[config.mk]
export PLATFORM = ihp-sg13g2
export DESIGN_NAME = seq_magnitude_comparator
export DESIGN_NICKNAME = d
export VERILOG_FILES = /design/src/rtl/cmp_pkg.sv /design/src/rtl/chunk_cmp.sv /design/src/rtl/seq_magnitude_comparator.sv
export SDC_FILE = /design/constraint.sdc
export NUM_CORES = 1
export LEC_CHECK = 0
export ABC_AREA = 0
export BUFFER_PORTS_ARGS = -buffer_cell sg13g2_buf_2
export CAP_MARGIN = 0
export CELL_PAD_IN_SITES_DETAIL_PLACEMENT = 1
export CELL_PAD_IN_SITES_GLOBAL_PLACEMENT = 1
export CORE_MARGIN = 17
export CORE_UTILIZATION = 45
export DETAILED_ROUTE_END_ITERATION = 10
export HOLD_SLACK_MARGIN = 0.12
export PLACE_DENSITY = 0.85
export SYNTH_ARGS = -nofsm -noshare
export SYNTH_HDL_FRONTEND = slang
export SYNTH_SLANG_ARGS = --single-unit
[constraint.sdc]
create_clock -name clk -period 1.46 [get_ports clk]
set_input_delay 0.292 -clock clk [delete_from_list [all_inputs] [get_ports clk]]
set_output_delay 0.292 -clock clk [all_outputs]
set_load 0.1 [all_outputs]
[src/rtl/cmp_pkg.sv]
`default_nettype none
// ============================================================================
//  Module   : cmp_pkg
//  Purpose  : Shared types and helpers for the sequential magnitude comparator:
//             FSM state encoding, one-hot result codes {gt,lt,eq} and the
//             signed-mode MSB bias applied to the top chunk.
//  Revision : 1.0 - initial release
// ============================================================================
package cmp_pkg;

  // Comparator control states
  typedef enum logic [1:0] {
    IDLE = 2'd0,
    CMP  = 2'd1,
    DONE = 2'd2
  } state_t;

  // Result codes, bit order matches the output triple {agtb, altb, aeqb}
  localparam logic [2:0] RES_NONE = 3'b000;
  localparam logic [2:0] RES_GT   = 3'b100;
  localparam logic [2:0] RES_LT   = 3'b010;
  localparam logic [2:0] RES_EQ   = 3'b001;

  // Flipping the sign bit maps two's-complement order onto unsigned order,
  // so the top chunk can be compared with a plain unsigned comparator.
  function automatic logic msb_bias(input logic msb, input logic invert);
    return msb ^ invert;
  endfunction

endpackage
`default_nettype wire

[src/rtl/chunk_cmp.sv]
`default_nettype none
// ============================================================================
//  Module   : chunk_cmp
//  Purpose  : Combinational CHUNK-bit unsigned compare with optional MSB
//             inversion (used for the sign chunk in signed mode).
//  Revision : 1.0 - initial release
// ============================================================================
module chunk_cmp
  import cmp_pkg::*;
#(
  parameter int CHUNK = 8
) (
  input  logic [CHUNK-1:0] a,
  input  logic [CHUNK-1:0] b,
  input  logic             msb_invert,
  output logic             gt,
  output logic             lt,
  output logic             eq
);

  logic [CHUNK-1:0] w_a;
  logic [CHUNK-1:0] w_b;

  // Bias the MSB of both chunks when comparing the signed top chunk
  always_comb begin
    w_a            = a;
    w_b            = b;
    w_a[CHUNK-1]   = msb_bias(a[CHUNK-1], msb_invert);
    w_b[CHUNK-1]   = msb_bias(b[CHUNK-1], msb_invert);
  end

  assign gt = (w_a > w_b);
  assign lt = (w_a < w_b);
  assign eq = (w_a == w_b);

endmodule
`default_nettype wire

[src/rtl/seq_magnitude_comparator.sv]
`default_nettype none
// ============================================================================
//  Module   : seq_magnitude_comparator
//  Purpose  : Multi-cycle WIDTH-bit magnitude comparator. Examines CHUNK bits
//             per clock, MSB chunk first, and finishes at the first chunk
//             that differs. Unsigned or signed per transaction, valid/ready
//             on both sides, registered result flags.
//  Revision : 1.0 - initial release
// ============================================================================
module seq_magnitude_comparator
  import cmp_pkg::*;
#(
  parameter int WIDTH = 32,
  parameter int CHUNK = 8
) (
  input  logic                               clk,
  input  logic                               reset_n,
  input  logic                               flush,
  input  logic                               in_valid,
  output logic                               in_ready,
  input  logic [WIDTH-1:0]                   a,
  input  logic [WIDTH-1:0]                   b,
  input  logic                               signed_mode,
  output logic                               out_valid,
  input  logic                               out_ready,
  output logic                               agtb,
  output logic                               altb,
  output logic                               aeqb,
  output logic                               busy,
  output logic [$clog2(WIDTH/CHUNK+1)-1:0]   cycles
);

  localparam int NCHUNK = WIDTH / CHUNK;
  localparam int IDXW   = (NCHUNK > 1) ? $clog2(NCHUNK) : 1;
  localparam int CNTW   = $clog2(NCHUNK + 1);
  localparam logic [IDXW-1:0] TOP_IDX = IDXW'(NCHUNK - 1);

  state_t            r_state, w_state_nxt;
  logic [WIDTH-1:0]  r_a, w_a_nxt;
  logic [WIDTH-1:0]  r_b, w_b_nxt;
  logic              r_signed, w_signed_nxt;
  logic [IDXW-1:0]   r_idx, w_idx_nxt;
  logic [CNTW-1:0]   r_cycles, w_cycles_nxt;
  logic [2:0]        r_res, w_res_nxt;

  logic              w_gt, w_lt, w_eq;
  logic              w_top;

  // The operand registers shift left each equal chunk, so the chunk under
  // test always sits in the top CHUNK bits; r_idx tracks which one it is.
  assign w_top = r_signed && (r_idx == TOP_IDX);

  chunk_cmp #(
    .CHUNK (CHUNK)
  ) u_chunk_cmp (
    .a          (r_a[WIDTH-1 -: CHUNK]),
    .b          (r_b[WIDTH-1 -: CHUNK]),
    .msb_invert (w_top),
    .gt         (w_gt),
    .lt         (w_lt),
    .eq         (w_eq)
  );

  // Next-state and next-datapath decode; flush overrides every handshake
  always_comb begin
    w_state_nxt  = r_state;
    w_a_nxt      = r_a;
    w_b_nxt      = r_b;
    w_signed_nxt = r_signed;
    w_idx_nxt    = r_idx;
    w_cycles_nxt = r_cycles;
    w_res_nxt    = r_res;

    if (flush) begin
      w_state_nxt  = IDLE;
      w_a_nxt      = '0;
      w_b_nxt      = '0;
      w_signed_nxt = 1'b0;
      w_idx_nxt    = '0;
      w_cycles_nxt = '0;
      w_res_nxt    = RES_NONE;
    end else begin
      case (r_state)
        IDLE: begin
          if (in_valid) begin
            w_state_nxt  = CMP;
            w_a_nxt      = a;
            w_b_nxt      = b;
            w_signed_nxt = signed_mode;
            w_idx_nxt    = TOP_IDX;
            w_cycles_nxt = '0;
          end
        end
        CMP: begin
          w_cycles_nxt = r_cycles + CNTW'(1);
          if (w_gt) begin
            w_res_nxt   = RES_GT;
            w_state_nxt = DONE;
          end else if (w_lt) begin
            w_res_nxt   = RES_LT;
            w_state_nxt = DONE;
          end else if (w_eq && (r_idx == '0)) begin
            w_res_nxt   = RES_EQ;
            w_state_nxt = DONE;
          end else begin
            w_idx_nxt = r_idx - IDXW'(1);
            w_a_nxt   = r_a << CHUNK;
            w_b_nxt   = r_b << CHUNK;
          end
        end
        DONE: begin
          if (out_ready) begin
            w_state_nxt  = IDLE;
            w_cycles_nxt = '0;
            w_res_nxt    = RES_NONE;
          end
        end
        default: begin
          w_state_nxt = IDLE;
        end
      endcase
    end
  end

  // State register
  always_ff @(posedge clk or negedge reset_n) begin
    if (!reset_n) begin
      r_state <= IDLE;
    end else begin
      r_state <= w_state_nxt;
    end
  end

  // Operand, index, counter and result registers
  always_ff @(posedge clk or negedge reset_n) begin
    if (!reset_n) begin
      r_a      <= '0;
      r_b      <= '0;
      r_signed <= 1'b0;
      r_idx    <= '0;
      r_cycles <= '0;
      r_res    <= RES_NONE;
    end else begin
      r_a      <= w_a_nxt;
      r_b      <= w_b_nxt;
      r_signed <= w_signed_nxt;
      r_idx    <= w_idx_nxt;
      r_cycles <= w_cycles_nxt;
      r_res    <= w_res_nxt;
    end
  end

  assign in_ready            = (r_state == IDLE);
  assign out_valid           = (r_state == DONE);
  assign busy                = (r_state != IDLE);
  assign {agtb, altb, aeqb}  = r_res;
  assign cycles              = r_cycles;

endmodule
`default_nettype wire

==> results of run 1 <==
==> cell type report <==
| type | count | area (um^2) |
|---|---|---|
| clock buffer | 17 | 392 |
| clock inverter | 5 | 27.2 |
| fill | 1050 | 6290 |
| inverter | 7 | 43.5 |
| multi-input combinational | 318 | 3350 |
| sequential | 75 | 3690 |
| timing repair buffer | 199 | 2020 |
==> cell families after synthesis <==
family	after synthesis	share of synthesized area
flops	75	0.504
compound gates	84	0.144
xor+xnor	8	0.0159
mux	5	0.0129
buf+inv	49	0.0525
simple gates	221	0.271
==> layout by cell type (no fill, tap or decap), types with 4 or more instances in the layout <==
cell / n
dlygate4sd3_1: 13
nor3_1: 34
nor3_2: 14
o21ai_1: 25
buf_2: 86
dfrbpq_1: 69
nand2_1: 8
buf_4: 9
nor2b_1: 52
a21oi_1: 4
inv_1: 11
xor2_1: 8
buf_8: 31
and2_1: 4
dfrbpq_2: 6
nand3b_1: 17
a221oi_1: 50
nor2_1: 55
nand2b_1: 23
buf_1: 77
==> where the power goes <==
part / internal (W) / switching (W) / total (W)
sequential: 0.00301 / 0.0000922 / 0.00310
clock: 0.000836 / 0.000586 / 0.00142
combinational: 0.000400 / 0.000523 / 0.000922
==> Yosys cell counts, drive strengths merged <==
cell type   n
o21ai      25
nand2       9
nand4       2
nor4        3
buf        42
nor2       57
nand3       3
nand2b     23
nor3       48
dfrbpq     75
inv         7
a21o        3
a22oi       2
mux2        5
xor2        8
and2        4
a221oi     50
nand3b     17
or2         2
nor2b      53
a21oi       4
==> routing by layer <==
layer   part of all wire  global-route usage
Metal2              0.57               0.283
Metal4             0.063             0.00227
Metal3              0.37               0.130
Metal5           0.00066                   0
==> registers in the layout (all words and copies together), names as in the netlist <==
name	flops
r_res	3
cycles	3
r_b	32
r_idx	2
r_signed	1
r_state	2
r_a	32
==> worst max-delay path, cell delays in order, from the launching register on <==
cell	delay [ns]
dfrbpq_2	0.20
xor2_1	0.12
nor4_2	0.19
nand4_1	0.22
buf_1	0.12
nand2_2	0.12
buf_8	0.12
buf_8	0.08
nor2_1	0.03
nor3_1	0.14
==> worst max-delay path by stage <==
stage,start,endpoint,slack (ns),cells past startpoint
3_3_place_gp,r_b[29],r_b[10],0.08,8
2_1_floorplan,r_state[0],r_b[17],0.02,6
4_1_cts,r_a[28],r_a[19],0.0008,8
5_1_grt,r_a[26],r_b[22],-0.11,9
6_report,r_b[29],r_b[22],-0.04,9
3_5_place_dp,r_b[29],r_b[10],-0.008,8
==> through the flow <==
stage	total power (W)	area [um^2]
floorplan	0.00357	7310
global placement	0.00385	8480
detailed placement	0.00389	8480
CTS	0.00531	9090
global route	0.00562	9520
finish	0.00545	9520
==> repair_timing <==
| item | CTS | global route |
|---|---|---|
| endpoints found under the setup margin | 47 | 56 |
| pin swaps | 5 | 29 |
| setup buffers | 7 | 10 |
| hold buffers | 8 | 5 |
| gates resized for setup | 4 | 43 |
| hold endpoints to repair | 8 | 5 |
==> results.yml, run 1 <==
drt:
  drtIter0Drc: 400
  vias_per_cell: 7.01
  routed-via-count: 4354
  ant_nets: 0
  drt-total-wl_um: 21200
  avgRoutedWirePerCell_um: 34.1
  metal3_length_um: 7740
  dr.pass1.iters: 5
  drcViolationCount: 0
  metal4_length_um: 1330
  metal2_length_um: 12100
global_routing:
  grt_usage: 0.0993
  grt_max_degree: 17
  grt_pass1_wl_um: 29200
  grt_antenna_before_repair: 0
  grt_pass1_vias: 4195
  grt.overflow.total: 0
timing:
  drv_fanout: 1
  timing.fmax_ghz: 0.667
  skew_ns: 0.00603
  fin_tns_setup_ns: -0.156
  hold_viol_final: 0
  worst_slew_pin_slew_ns: 0.268
  maxSlewHeadroom: 0.893
  period_minus_slack_ns: 1.50
  fin_crit_sh: 1.03
  rsz0062_at_grt: "true"
  setup_violations: 9
  hold_ws_ns: 0.138
  slew_viol_final: 0
  finalWorstSetupSlack_ns: -0.0394
placement:
  placedCellCount: 570
  portBuffers: 78
  hpwl_um: 13600
  pre_cts_ws_ns: -0.00776
  gp_congestion: 0.531
setup_path:
  cp-start-kind: "flop"
  worstPathRequired_ns: 1.65
  arrival_ns: 1.69
  crit_fanout: 8
  r2r_cells: 9
  r2r_setup_slack_ns: -0.04
  path_class: "flop to flop"
  r2r_end: "r_b[22]"
  r2r-start: "r_b[29]"
  end_kind: "flop"
synth:
  netlist_instances: 442
  synth.area.top_cells: "dfrbpq_1, a221oi_1, nor2b_1, nor3_1, nor2_1"
  yosysSeqAreaShare: 0.504
  yosys_warnings: 1
  syn_area_mm2: 0.00729
  yosysTopAreaCellShare: 0.504
  syn_nets: 512
  ys_types: 26
  avgSynthCellArea_um2: 16.5
  synth-seq-cells: 75
  synth_largest_area_cell: "dfrbpq_1"
worst_hold_path:
  min-delay-start: "signed_mode"
  hold_path_depth: 3
  min_to: "r_signed"
  hold_path_class: "input port to flop"
clock_network:
  clk_path_buf_depth: 2
  clkTransAtPathRegs_ns: 0.04
  clk_latency_ns: 0.34
  numCtsBuffers: 17
  tritoncts: "built"
  cts_sinks: 75
  ctsHtreeMaxLevel: 4
  root_buffer: "buf_4"
floorplan:
  die_area_mm2: 0.0260
  dieHeight_um: 161
  die_x_um: 161
  core_area_mm2: 0.0158
  tapCellCount: 0
  ios: 79
  start_util: 0.461
  rows: 33
outcome:
  violations: "max-fanout violations, negative setup slack"
  status: "finished, violations left"
power:
  peakVddDrop_uv: 7020
  powerDensity_mw_per_mm2: 572
  leakage_nw: 386
layout:
  drive_gt1_frac: 0.250
  nets: 688
  diodes: 0
  fin_util: 0.602
  final_cells: 621
  area_growth_pct: 30.5
flow_run:
  cap_violations: 0
(Power assumes the default switching activity.)
==> run 2, diff against run 1 <==
- CTS_CLUSTER_SIZE: default -> 5
- PLACE_DENSITY: 0.85 -> default
- PLACE_DENSITY_LB_ADDON: default -> 0.05
- RECOVER_POWER: default -> 100
==> results.yml, run 2 (synthesis results as in run 1) <==
drt:
  drtIter0Drc: 206
  ant_nets: 0
  dr.pass1.iters: 4
  routed-via-count: 3817
  avgRoutedWirePerCell_um: 28.3
  vias_per_cell: 6.26
  drt-total-wl_um: 17300
  drcViolationCount: 0
setup_path:
  path_class: "flop to flop"
  cp-start-kind: "flop"
  arrival_ns: 1.61
  crit_fanout: 8
  worstPathRequired_ns: 1.65
  r2r_cells: 8
  end_kind: "flop"
clock_network:
  root_buffer: "buf_4"
  clk_path_buf_depth: 2
  numCtsBuffers: 17
  tritoncts: "built"
  clk_latency_ns: 0.34
  cts_sinks: 75
  clkTransAtPathRegs_ns: 0.03
  ctsHtreeMaxLevel: 4
power:
  powerDensity_mw_per_mm2: 577
  leakage_nw: 415
  power_w: 0.00527
  peakVddDrop_uv: 20200
global_routing:
  grt.overflow.total: 0
  grt_antenna_before_repair: 0
  grt_pass1_wl_um: 27200
  grt_usage: 0.0914
  grt_max_degree: 17
  grt_pass1_vias: 4065
worst_hold_path:
  hold_path_class: "input port to flop"
  hold_path_depth: 3
outcome:
  violations: "max-fanout violations"
  status: "finished, violations left"
layout:
  diodes: 0
  fill_cells: 1054
  fin_util: 0.578
  area_growth_pct: 25.2
  mostFrequentLayoutCells: "buf_2, buf_1, dfrbpq_1, nor2_1, nor2b_1"
  reg.largest.list: "r_a x32, r_b x32"
  multi_input_area_mm2: 0.00325
  ff_latch_area_mm2: 0.00368
  drive_gt1_frac: 0.198
  final_cells: 610
  nets: 677
timing:
  skew_ns: 0.00495
  fin_crit_sh: 0.976
  drv_fanout: 1
  timing.fmax_ghz: 0.702
  maxSlewHeadroom: 0.832
  setup_violations: 0
  slew_viol_final: 0
  period_minus_slack_ns: 1.42
  fin_tns_setup_ns: 0
  worst_slew_pin_slew_ns: 0.422
  rsz0062_at_grt: "true"
  hold_viol_final: 0
floorplan:
  die_area_mm2: 0.0260
  tapCellCount: 0
  start_util: 0.461
  dieHeight_um: 161
  core_area_mm2: 0.0158
  ios: 79
  die_x_um: 161
  rows: 33
placement:
  hpwl_um: 13600
  placedCellCount: 573
  gp_congestion: 0.515
  portBuffers: 78
flow_run:
  cap_violations: 0
-- run 2: layout make-up --
type,instances,area share
flip-flops and latches,75,0.403
multi-input cells,318,0.356
repair buffers,188,0.191
clock buffers,17,0.0429
inverters,7,0.00477
clock inverters,5,0.00298
-- run 2: metrics by stage --
step / hold WS [ns] / area [um^2] / setup slack, ns
2_1_floorplan: 0.278 / 7310 / 0.0239
3_3_place_gp: 0.279 / 8420 / 0.119
3_5_place_dp: 0.285 / 8430 / 0.0168
4_1_cts: 0.121 / 8980 / 0.00759
5_1_grt: 0.124 / 9130 / -0.0685
6_report: 0.140 / 9130 / 0.0357
-- run 2: final timing paths --
| check | startpoint | endpoint | slack [ns] |
|---|---|---|---|
| min in group asynchronous | reset_n | r_a[11] | 0.29 |
| max in group asynchronous | reset_n | r_idx[1] | 0.62 |
| setup / recovery | r_a[28] | r_b[29] | 0.04 |
| hold reg to reg | r_res[1] | r_res[1] | 0.29 |
| hold / removal | b[7] | r_b[7] | 0.14 |
| setup reg to reg | r_a[28] | r_b[29] | 0.04 |
-- run 2: power breakdown --
group	total [W]	internal [W]	switching (W)
clock	0.00140	0.000836	0.000561
sequential	0.00308	0.00301	0.0000770
combinational	0.000791	0.000342	0.000448
total	0.00527	0.00419	0.00109
-- run 2: repair_timing --
action	in CTS	in global routing
setup endpoints to repair	0	44
setup buffers	0	4
resized for setup	0	17
hold buffers	8	3
endpoints found under the hold margin	8	3
-- run 2: critical path, stage by stage, from the launching register on --
cell      delay (ns)
dfrbpq_2        0.20
xor2_1          0.11
nor4_2          0.20
nand4_1         0.21
nand2_1         0.10
buf_4           0.14
buf_1           0.12
nor2_1          0.05
nor3_1          0.14
-- run 2: routing by layer --
metal   routed length [um]  track usage  up-vias
Metal1                   -            -     1981
Metal2                9960        0.243     1792
Metal3                7050        0.133       44
Metal4                 238      0.00227        0
Metal5                   0            0        -
